<file path="src/rtl/mem_port_arbiter.sv">
// rtl/mem_port_arbiter.sv - CPU/external arbiter for the shared single-port synchronous-read memory
// Define ARB_ROUND_ROBIN_EN for round-robin tie-break; default build uses fixed CPU priority.
module mem_port_arbiter #(
  parameter int WIDTH      = 16,
  parameter int ADDR_WIDTH = 16,
  parameter int MAX_BURST  = 4
) (
  input  logic                  clk,
  input  logic                  reset,
  input  logic                  cpu_req,
  input  logic                  cpu_we,
  input  logic [ADDR_WIDTH-1:0] cpu_addr,
  input  logic [WIDTH-1:0]      cpu_wdata,
  output logic                  cpu_ready,
  output logic                  cpu_rvalid,
  output logic [WIDTH-1:0]      cpu_rdata,
  input  logic                  ext_req,
  input  logic                  ext_we,
  input  logic [ADDR_WIDTH-1:0] ext_addr,
  input  logic [WIDTH-1:0]      ext_wdata,
  input  logic                  ext_lock,
  output logic                  ext_gnt,
  output logic                  ext_rvalid,
  output logic [WIDTH-1:0]      ext_rdata,
  output logic [ADDR_WIDTH-1:0] mem_addr,
  output logic [WIDTH-1:0]      mem_wdata,
  output logic                  mem_we,
  input  logic [WIDTH-1:0]      mem_rdata
);

  localparam int            BW      = $clog2(MAX_BURST + 1);
  localparam logic [BW-1:0] MAX_CNT = BW'(MAX_BURST);

  typedef enum logic [1:0] {IDLE, CPU_ACC, EXT_ACC} state_t;

  state_t        state;
  logic [BW-1:0] burst_cnt;
  logic          last_ext;
  logic          tie_cpu;
  logic          lock_win;
  logic          grant_cpu;
  logic          grant_ext;

`ifdef ARB_ROUND_ROBIN_EN
  // Last-served pointer; resets to EXT so the CPU takes the first tie.
  logic rr_last_ext;

  always_ff @(posedge clk or negedge reset) begin
    if (!reset) begin
      rr_last_ext <= 1'b1;
    end else if (state == IDLE && (grant_cpu || grant_ext)) begin
      rr_last_ext <= grant_ext;
    end
  end

  assign tie_cpu = rr_last_ext;
`else
  assign tie_cpu = 1'b1;
`endif

  always_comb begin
    lock_win  = last_ext && ext_lock && ext_req && (burst_cnt < MAX_CNT);
    grant_cpu = !lock_win && cpu_req && (!ext_req || tie_cpu);
    grant_ext = ext_req && !grant_cpu;
  end

  always_ff @(posedge clk or negedge reset) begin
    if (!reset) begin
      state      <= IDLE;
      burst_cnt  <= '0;
      last_ext   <= 1'b0;
      cpu_ready  <= 1'b0;
      ext_gnt    <= 1'b0;
      cpu_rvalid <= 1'b0;
      ext_rvalid <= 1'b0;
      mem_we     <= 1'b0;
      mem_addr   <= '0;
      mem_wdata  <= '0;
    end else begin
      cpu_ready  <= 1'b0;
      ext_gnt    <= 1'b0;
      cpu_rvalid <= 1'b0;
      ext_rvalid <= 1'b0;
      mem_we     <= 1'b0;
      case (state)
        IDLE: begin
          if (grant_cpu) begin
            state     <= CPU_ACC;
            cpu_ready <= 1'b1;
            mem_we    <= cpu_we;
            mem_addr  <= cpu_addr;
            mem_wdata <= cpu_wdata;
            last_ext  <= 1'b0;
            burst_cnt <= '0;
          end else if (grant_ext) begin
            state     <= EXT_ACC;
            ext_gnt   <= 1'b1;
            mem_we    <= ext_we;
            mem_addr  <= ext_addr;
            mem_wdata <= ext_wdata;
            last_ext  <= 1'b1;
            // Only grants taken while the CPU is waiting count toward the burst limit.
            if (!cpu_req) begin
              burst_cnt <= '0;
            end else if (burst_cnt != MAX_CNT) begin
              burst_cnt <= burst_cnt + 1'b1;
            end
          end else begin
            burst_cnt <= '0;
          end
        end
        CPU_ACC: begin
          state      <= IDLE;
          cpu_rvalid <= !mem_we;
        end
        EXT_ACC: begin
          state      <= IDLE;
          ext_rvalid <= !mem_we;
        end
        default: state <= IDLE;
      endcase
    end
  end

  assign cpu_rdata = cpu_rvalid ? mem_rdata : '0;
  assign ext_rdata = ext_rvalid ? mem_rdata : '0;

endmodule

</file>
<file path="config.mk">
export PLATFORM = asap7
export DESIGN_NAME = mem_port_arbiter
export DESIGN_NICKNAME = d
export VERILOG_FILES = /design/src/rtl/mem_port_arbiter.sv
export SDC_FILE = /design/constraint.sdc
export NUM_CORES = 1
export LEC_CHECK = 0
export BUFFER_PORTS_ARGS = -buffer_cell BUFx2_ASAP7_75t_R
export CORE_MARGIN = 1
export CORE_UTILIZATION = 35
export CORNER = TC
export CTS_CLUSTER_SIZE = 28
export DETAILED_ROUTE_END_ITERATION = 8
export MAX_ROUTING_LAYER = M5
export SLEW_MARGIN = 30
export SYNTH_ARGS = -nofsm -noshare
export SYNTH_HDL_FRONTEND = slang
export SYNTH_SLANG_ARGS = --single-unit
</file>
<file path="constraint.sdc">
# times in ps, capacitances in fF
create_clock -name clk -period 270 [get_ports clk]
set_clock_uncertainty 5 [all_clocks]
set_input_delay 81 -clock clk [delete_from_list [all_inputs] [get_ports clk]]
set_output_delay 81 -clock clk [all_outputs]
set_load 0.5 [all_outputs]
</file>
* After elaboration in Yosys (flattened, before gate mapping)
Cells that the tools add are included.
** Cells by class
- $add $sub $neg :: 1
- Magnitude comparators :: 1
- Equality and inequality tests :: 5
- Mux-type cells :: 25
- Reduce and logical (&&, ||, !) cells :: 12
** Operators with widths (count)
- $mux W16 :: 6
- $mux W1 :: 12
- $mux W3 :: 4
- $mux W2 :: 3
- $ne A3 B3 Y1 const B :: 2
- $logic_and A1 B1 Y1 :: 5
- $ne A4 B2 Y1 const B :: 1
- $reduce_and A2 Y1 :: 2
- $add A3 B1 Y3 const B :: 1
- $logic_not A1 Y1 :: 3
- $lt A3 B3 Y1 const B :: 1
- $eq A2 B1 Y1 const B :: 1
- $eq A2 B2 Y1 const B :: 1
- $logic_not A2 Y1 :: 1
- $reduce_bool A2 Y1 :: 1
** Storage, ports and cells
- Register bits :: 43
- Bits of input ports :: 87

* Longest topological paths before layout
Gate-level depths: netlist of run 1.
- Word-level depth :: 10
- Depth in mapped cells :: 6

* Worst setup path before layout of run 1
Ideal clock, no wire load.
- Kind :: input -> register
- Start point :: in ext_req
- End point :: reg mem_addr[0]
- Library setup time :: 20.5 ps
- Arrival time :: 212.3 ps
- Required time :: 244.5 ps
- Slack :: 32.3 ps
- Stages on the path :: 5
- Buffers on the path :: 2
- Cell sequence :: BUFx6f NAND2x1 OA31x2 BUFx4f AO221x2
** On the way
- Longest elaborated chain between the ends :: 8
- Elaborated cells on any way between the ends :: 9
- Those cells by class :: mux (1); reduce/logical (8)
** RTL lines
- from (decl) :: line 17 : input logic ext_req,
- $logic_and A1 B1 Y1 (2 in series) :: line 62 : lock_win = last_ext && ext_lock && ext_req && (burst_cnt < MAX_CNT);
- $logic_not A1 Y1 :: line 63 : grant_cpu = !lock_win && cpu_req && (!ext_req || tie_cpu);
- $logic_and A1 B1 Y1 :: line 63
- $logic_not A1 Y1 :: line 64 : grant_ext = ext_req && !grant_cpu;
- $logic_and A1 B1 Y1 :: line 64
- $reduce_bool A2 Y1 (no line)
- $reduce_and A2 Y1 (no line)
- to (signal assigned) :: line 91 : mem_addr <= cpu_addr;
- to (signal assigned) :: line 99 : mem_addr <= ext_addr;
- to (decl) :: line 25 : output logic [ADDR_WIDTH-1:0] mem_addr,
Parallel ways exist; a longest one is shown, timed or not.
A chain may end at the register's enable or synchronous reset.

* Final worst setup path of run 1
- Start point :: reg cpu_rvalid
- End point :: out cpu_rdata[15]
** On the way
- Longest elaborated chain between the ends :: 1
** RTL lines
- from (decl) :: line 15 : output logic cpu_rvalid,
- from (signal assigned) :: line 114 : cpu_rvalid <= !mem_we;
- $mux W16 :: line 125 : assign cpu_rdata = cpu_rvalid ? mem_rdata : '0;
- to (decl) :: line 16 : output logic [WIDTH-1:0] cpu_rdata,
No other way between the ends.

==> results.ini, run 1 <==
[logic_synthesis]
synth_seq_area_share_pct=44.0
synth_cell_types=24
ys_warn_count=1
avgSynthCellArea_sq_um=0.142
ys_seq_elements=43
syn_inst=261
synth_area_sq_um=37.0

[die]
die_height_um=12.3
dieArea_sq_um=151
ios=156
fp.dieW_um=12.3
fp-row-count=37
initial_core_util_pct=36.3
core_sq_um=102

[finish]
final_util_pct=52.1
drive_gt1_share_pct=54.3
syn2layout_area_growth_pct=43.4
multiInputGateArea_sq_um=16.6
fillerInstances=604
fin_nets=546
antenna_cells=0
regArea_sq_um=16.3
fin_area_sq_um=53.1

[routing]
vias=3118
finalWirelength_um=969
drc=0
drt_iter0_markers=115
ant_nets=0
viasPerCell=5.84
routedWlPerCell_um=1.81
dr.pass1.iters=4

[setup_path]
crit_family=flip-flops
startpoint_type=flop
cp_slowest_stage_delay_ps=67
worst-path-buf-inv=3
cp_max_fo=8
end_kind=output port
path_class=flop to output port
crit_path_cell_trace=INVx2 -> BUFx6f -> AND2x2 -> BUFx2
worst_ep_arrival_time_ps=197
cp_data_required_time_ps=184
slowest_stage=DFFASRHQNx1

[timing]
relSlewSlack_pct=68.2
fmax_ghz=3.53
finalHoldViolations=0
rsz0062_at_grt=yes
tns_ps=-317
tightest_slew_ps=102
setup_ws_ps=-13.2
finalCritPeriodShare_pct=105
drv_slew=0
min_period_ps=283
setup_viol=32

[power_and_ir_drop]
combPwrFrac_pct=41.2
p_switching_uw=192
seq_power_share_pct=40.7
internal_power_uw=390
p_per_area_mw_per_mm2=11000
leakagePower_uw=0.0395
pwr-share-clk_pct=18.1
power_uw=582
switching_share_pct=33.1
ir_drop_mv=3.33

[cts]
clock_latency_ps=55
cts_tree=built
cts_root_buf=BUFx2
cts-htree-levels=2
numCtsBuffers=5
hold_buffers=0
cts_buffer_depth=2
clkTransAtPathRegs_ps=39
clkSinkCount=43

[placement]
routabilityCongestion=0.552
portBuffers=155
hpwl_um=768
place_area_sq_um=51.3

[global_routing]
grt.overflow.total=0
track_usage_pct=10.0
grt_first_pass_wirelength_um=1490
grt_max_degree=27
grt_pass1_vias=3021

[outcome]
violations=negative setup slack
status=finished, violations left

[flow_run]
maxCapViolCount=0

[min_path]
hold_path.class=input pin to async pin

-- state kept, by name, indices dropped and copies added (netlist names) --
| register | flops |
|---|---|
| state | 2 |
| ext_gnt | 1 |
| burst_cnt | 3 |
| last_ext | 1 |
| cpu_ready | 1 |
| mem_addr | 16 |
| mem_we | 1 |
| ext_rvalid | 1 |
| cpu_rvalid | 1 |
| mem_wdata | 16 |
-- placed cells by master (no fill, tap or decap), types with 10 or more instances in the layout --
cell type,netlist,layout
AND2x2,38,34
DFFASRHQNx1,43,43
NOR2x1,33,33
BUFx2,8,141
INVx1,46,44
BUFx6f,3,10
BUFx3,3,22
AO221x2,27,27
AND3x1,35,35
TIEHIx1,1,43
-- routing by layer --
| layer | track usage, % | routed length (um) | vias up |
|---|---|---|---|
| M1 | - | - | 1227 |
| M6 | - | 0 | 0 |
| M7 | - | 0 | - |
| M2 | 17.6 | 381 | 1594 |
| M4 | 3.06 | 107 | 68 |
| M5 | 2.94 | 61 | 0 |
| M3 | 14.2 | 419 | 229 |
-- cells in the mapped netlist (all sizes together) --
cell | instances | area share, %
TIEHI | 1 | 0.12
AO31 | 1 | 0.63
OA211 | 1 | 0.32
AO32 | 1 | 0.35
AO22 | 1 | 0.35
AND5 | 3 | 0.95
OA31 | 2 | 1.2
INV | 46 | 5.4
BUF | 19 | 6.2
AO21 | 1 | 0.24
AND2 | 38 | 9.0
AND3 | 36 | 8.5
NAND2 | 1 | 0.24
AO211 | 1 | 0.63
AO221 | 32 | 14
DFFASRHQN | 43 | 44
NOR2 | 33 | 7.8
AOI21 | 1 | 0.32
-- repair_timing --
action,CTS,global route
endpoints found under the hold margin,0,0
cloned,0,1
resized for setup,19,16
setup buffers,0,0
endpoints found under the setup margin,34,34
-- power groups by stage --
stage	clock [uW]	combinational (uW)	sequential [uW]
final	105	240	237
after global routing	114	255	239
after CTS	108	237	237
after detailed placement	0	235	242
after global placement	0	233	242
after floorplan	0	154	238
-- final timing paths --
check	endpoint	cells past startpoint	slack [ps]	startpoint
min in group clk	mem_we	2	36	cpu_we
hold reg to reg	cpu_rvalid	1	60	mem_we
max in group asynchronous	mem_addr[1]	2	155	reset
hold / removal	burst_cnt[1]	1	24	reset
setup / recovery	cpu_rdata[15]	4	-13	cpu_rvalid
setup reg to reg	mem_addr[7]	4	23	state[0]
-- metrics by stage --
stage | hold slack [ps] | cells | setup slack, ps
after floorplan | 54.8 | 303 | 32.3
after global placement | 63.5 | 525 | 18.0
after detailed placement | 64.8 | 525 | 15.7
after CTS | 25.4 | 533 | -13.7
after global routing | 24.0 | 534 | -22.4
final | 24.0 | 534 | -13.2
-- cell type report --
class	count	area share, %
clock buffers	7	1.35
clock inverters	1	0.165
inverters	46	3.87
multi-input cells	152	31.3
flip-flops and latches	43	30.7
well taps	74	4.06
tie cells	43	3.54
repair buffers	168	25.0
-- kinds of logic after synthesis --
family / after synthesis / synth area share (%)
buffers and inverters: 65 / 11.7
other: 1 / 0.118
flip-flops: 43 / 44.0
AND/OR/NAND/NOR: 111 / 26.5
AO/OA/AOI/OAI: 41 / 17.7
(Power assumes the default switching activity.)
==> run 2: changes to the inputs <==
Settings changed: GPL_ROUTABILITY_DRIVEN set to 0.
Clock period 270 ps to 298 ps, I/O delays scaled along.
==> run 2 against run 1 <==
Clock-buffer cell count is 1 lower. Sequential cell count stayed put. First-iteration DRC count is 29% lower. Core utilization is 1.3 points lower. Critical endpoint is now cpu_rdata[11]. Die area stayed put. Setup slack better by 16 ps. Design area is 2.4% lower. Largest power group is now sequential cells. Combinational power is 14% lower. Non-clock buffer count is 6 lower. Critical path depth is 1 lower. Sequential power is 9.3% lower. The run now ends clean.
==> results.ini, run 2 (same netlist as run 1, synthesis figures left out) <==
[routing]
drt_iter0_markers=82  ; -29%
viasPerCell=5.95  ; +1.9%
finalWirelength_um=968  ; -0.10%
routedWlPerCell_um=1.83  ; +1.0%
vias=3142  ; +0.77%
dr.pass1.iters=4  ; unchanged
drc=0  ; unchanged
ant_nets=0  ; unchanged

[global_routing]
grt_max_degree=35  ; +30%
grt.overflow.total=0  ; unchanged
track_usage_pct=10.1  ; +0.071 points
grt_first_pass_wirelength_um=1520  ; +2.4%
grt_pass1_vias=3161  ; +4.6%

[setup_path]
worst-path-buf-inv=2  ; -1
path_depth=3  ; -1
cp_slowest_stage_delay_ps=73  ; +6 ps
cp_max_fo=17  ; +9
cp-startpoint=cpu_rvalid
end_kind=output port
slowest_stage=DFFASRHQNx1
reg2reg_from=state[0]
critPathCapture=cpu_rdata[11]
crit_family=flip-flops
startpoint_type=flop
path_class=flop to output port
cp_data_required_time_ps=204  ; +20 ps
rr_endpoint=mem_addr[12]
r2r_slack_ps=42  ; +19 ps
reg2reg_depth=4  ; unchanged
crit_path_cell_trace=INVx3 -> AND2x2 -> BUFx2
worst_ep_arrival_time_ps=201  ; +4 ps

[finish]
final_util_pct=50.8  ; -1.3 points
final_common_cell=BUFx2
layout_common_cells=BUFx2, INVx1, DFFASRHQNx1, TIEHIx1, AND2x2
antenna_cells=0  ; unchanged
syn2layout_area_growth_pct=39.9
fin_nets=540  ; -1.1%
finalNonFillerCells=528  ; -1.1%
fillerInstances=567  ; -6.1%
drive_gt1_share_pct=53.7  ; -0.60 points
largestRegisters=mem_addr (16), mem_wdata (16), burst_cnt (3)

[die]
core_sq_um=102  ; unchanged
die_height_um=12.3  ; unchanged
initial_core_util_pct=36.3  ; unchanged
dieArea_sq_um=151  ; unchanged
ios=156  ; unchanged
fp.dieW_um=12.3  ; unchanged
fp-row-count=37  ; unchanged

[cts]
clkSinkCount=43  ; unchanged
hold_buffers=0  ; unchanged
cts-htree-levels=2  ; unchanged
numCtsBuffers=5  ; unchanged
clock_latency_ps=56  ; +2 ps
cts_setup_buffers=0  ; unchanged
cts_buffer_depth=2  ; unchanged
cts_tree=built
clkTransAtPathRegs_ps=43  ; +4 ps
cts_root_buf=BUFx2

[timing]
tns_ps=0  ; +317 ps
setup_viol=0  ; -100%
relSlewSlack_pct=60.6  ; -7.7 points
drv_slew=0  ; unchanged
tightest_slew_ps=126  ; +24.5 ps
finalHoldViolations=0  ; unchanged
rsz0062_at_grt=yes
min_period_ps=296
finalCritPeriodShare_pct=99.2
fmax_ghz=3.38

[placement]
place_inst=520  ; -0.95%
portBuffers=155  ; unchanged
hpwl_um=748  ; -2.6%

[power_and_ir_drop]
p_per_area_mw_per_mm2=9910  ; -9.6%
leakagePower_uw=0.0370  ; -6.2%
ir_drop_mv=2.90  ; -13%

[min_path]
hold_path.class=input pin to async pin

[flow_run]
maxCapViolCount=0  ; unchanged

[outcome]
status=finished, final reports clean

-- run 2: final cells by class --
cell class              count  area [sq um]  area share, %
repair buffers            162          12.3           23.8
clock inverters             2         0.190          0.366
well taps                  74          2.16           4.17
flip-flops and latches     43          16.3           31.5
clock buffers               6         0.539           1.04
multi-input cells         152          16.4           31.6
inverters                  46          2.07           4.00
tie cells                  43          1.88           3.63
-- run 2: power by group --
part | switching (uW) | total [uW] | internal, uW
registers | 29.0 | 215 | 186
logic | 89.3 | 207 | 118
clock network | 58.9 | 91.2 | 32.3
-- run 2: repair_timing --
| action | 4_1_cts | 5_1_grt |
|---|---|---|
| hold endpoints to repair | 0 | 0 |
| pin swaps | 0 | 0 |
| setup endpoints to repair | 34 | 32 |
| gates resized for setup | 4 | 19 |
-- run 2: worst min path at each step --
stage	from	endpoint	slack (ps)	cells past startpoint
5_1_grt	reset	burst_cnt[2]	31	1
4_1_cts	reset	burst_cnt[2]	32	1
3_5_place_dp	mem_we	ext_rvalid	63	1
2_1_floorplan	mem_we	cpu_rvalid	61	1
6_report	reset	burst_cnt[2]	31	1
3_3_place_gp	mem_we	ext_rvalid	63	1
-- run 2: worst reg2reg max path: stages (launching register included) --
cell	delay, ps
DFFASRHQNx1	84
OA211x2	50
BUFx6f	30
NOR2x1	46
AO221x2	26
-- run 2: per-layer routing --
metal	up-vias	GRT usage (%)	wire, um
M5	0	2.50	52
M7	-	-	0
M6	0	-	0
M3	232	15.0	431
M4	68	2.71	96
M1	1215	-	-
M2	1627	17.7	388
-- run 2: per-stage QoR --
stage	hold slack (ps)	setup WS (ps)	area, sq um	power (uW)
after global placement	63.0	22.4	50.7	426
after floorplan	61.0	51.9	38.9	355
after detailed placement	62.6	18.5	50.7	427
after global routing	30.7	-4.66	51.8	535
final	30.6	2.34	51.8	513
after CTS	32.3	1.85	51.5	516
==> run 3: changes to the inputs <==
Settings changed: CORE_UTILIZATION 35 to 47, PLACE_DENSITY set to 0.82.
==> run 3 against run 2 <==
First-iteration DRC count down 3.7%. Largest cell class unchanged. Largest power group unchanged. Die area down 22%. Combinational power about the same. Highest routed layer unchanged. Clock power up 4.5%. Hold slack better by 16 ps. Setup slack better by 3.9 ps. Sequential cell count unchanged.
==> results.ini, run 3 (same netlist as run 1, synthesis figures left out) <==
[outcome]
status=finished, final reports clean

[die]
die_height_um=10.9  ; -11%
dieArea_sq_um=118  ; -22%
fp.dieW_um=10.9  ; -11%
initial_core_util_pct=48.7  ; +12 points
fp-row-count=32  ; -14%
ios=156  ; unchanged
core_sq_um=76.0  ; -25%

[setup_path]
cp_data_required_time_ps=204  ; about the same
r2r_slack_ps=45  ; +3 ps
crit_path_cell_trace=INVx3 -> AND2x2 -> BUFx2
rr_endpoint=mem_addr[1]
path_class=flop to output port
startpoint_type=flop
slowest_stage=DFFASRHQNx1
cp_slowest_stage_delay_ps=70  ; -3 ps
crit_family=flip-flops
worst_ep_arrival_time_ps=197  ; -4 ps
end_kind=output port
reg2reg_from=state[1]
reg2reg_depth=3  ; -1
worst-path-buf-inv=2  ; unchanged
cp_max_fo=17  ; unchanged

[finish]
fillerInstances=447  ; -21%
largestRegisters=mem_addr (16), mem_wdata (16), burst_cnt (3)
final_common_cell=BUFx2
syn2layout_area_growth_pct=38.8
drive_gt1_share_pct=53.8  ; +0.10 points
antenna_cells=0  ; unchanged
fin_nets=541  ; +0.19%
finalNonFillerCells=519  ; -1.7%
layout_common_cells=BUFx2, INVx1, DFFASRHQNx1, TIEHIx1, AND2x2

[routing]
ant_nets=0  ; unchanged
vias=3175  ; +1.1%
viasPerCell=6.12  ; +2.8%
dr.pass1.iters=4  ; unchanged
drt_iter0_markers=79  ; -3.7%
drc=0  ; unchanged
routedWlPerCell_um=1.79  ; -2.2%
finalWirelength_um=931  ; -3.8%

[cts]
clkTransAtPathRegs_ps=37  ; -6 ps
cts_root_buf=BUFx2
clock_latency_ps=54  ; -2 ps
clkSinkCount=43  ; unchanged
hold_buffers=0  ; unchanged
cts_buffer_depth=2  ; unchanged
cts-htree-levels=2  ; unchanged
numCtsBuffers=5  ; unchanged
cts_tree=built

[power_and_ir_drop]
leakagePower_uw=0.0362  ; -2.2%
pwr-share-clk_pct=18.4  ; +0.6 points
p_per_area_mw_per_mm2=10100  ; +1.6%
internal_power_uw=346  ; +2.9%
seq_power_share_pct=41.6  ; -0.2 points
p_switching_uw=171  ; -3.3%
power_uw=518  ; +0.80%
combPwrFrac_pct=40.0  ; -0.4 points
ir_drop_mv=2.97  ; +2.4%
switching_share_pct=33.1  ; -1.4 points

[global_routing]
track_usage_pct=12.4  ; +2.4 points
grt_pass1_vias=3178  ; +0.54%
grt.overflow.total=0  ; unchanged
grt_max_degree=44  ; +26%
grt_first_pass_wirelength_um=1480  ; -3.0%

[timing]
setup_viol=0  ; unchanged
min_period_ps=292  ; -3.91 ps
finalHoldViolations=0  ; unchanged
relSlewSlack_pct=38.2  ; -22 points
drv_slew=0  ; unchanged
tns_ps=0  ; unchanged
tightest_slew_ps=198  ; +71.5 ps
fmax_ghz=3.43  ; +1.3%
rsz0062_at_grt=yes
finalCritPeriodShare_pct=97.9  ; -1.3 points
whs_ps=47.1  ; +16.4 ps

[min_path]
hold_depth=2
hold_path.class=input pin to flop
worstHoldStart=cpu_we
holdPathEnd=mem_we

[placement]
portBuffers=155  ; unchanged
place_inst=511  ; -1.7%
hpwl_um=745  ; -0.40%

[flow_run]
maxCapViolCount=0  ; unchanged

## run 3: how the worst max path moves through the flow
stage	startpoint	endpoint	slack, ps	cells after the start
2_1_floorplan	ext_req	mem_addr[0]	52	5
3_3_place_gp	ext_req	mem_wdata[10]	31	5
3_5_place_dp	ext_req	mem_wdata[13]	26	5
4_1_cts	cpu_rvalid	cpu_rdata[13]	0.6	3
5_1_grt	cpu_rvalid	cpu_rdata[10]	-3	3
6_report	cpu_rvalid	cpu_rdata[13]	6	3
## run 3: layout make-up
class,instances,area (sq um),area share [%]
Clock buffer,8,0.787,1.53
Inverter,46,2.07,4.03
Multi-Input combinational cell,152,16.4,31.8
Sequential cell,43,16.3,31.7
Tap cell,64,1.87,3.63
Tie cell,43,1.88,3.66
Timing Repair Buffer,163,12.1,23.6
## run 3: power groups by stage
stage / Clock, uW / Combinational [uW] / Sequential [uW]
floorplan: 0 / 139 / 215
global placement: 0 / 204 / 219
detailed placement: 0 / 207 / 219
CTS: 95.4 / 207 / 215
global route: 101 / 218 / 218
finish: 95.3 / 207 / 215
## run 3: metal layers
metal	GRT usage, %	share of wire, %	routed length, um	up-vias
M1	-	-	-	1217
M2	20.3	36	338	1609
M3	19.0	46	428	264
M4	3.14	10	97	85
M5	4.34	7.2	67	0
M6	-	0	0	0
M7	-	0	0	-
## run 3: repair_timing
action | CTS | global route
resized for setup | 2 | 6
setup buffers | 0 | 0
pin swaps | 0 | 2
endpoints found under the setup margin | 33 | 31
## run 3: metrics by stage
stage               cell area [sq um]  worst slack [ps]  utilization (%)
global placement                 50.5              30.7             66.4
finish                           51.4              6.25             67.6
detailed placement               50.5              26.1             66.4
floorplan                        38.9              51.9                -
global route                     51.4             -2.55             67.6
CTS                              51.3             0.593             67.4
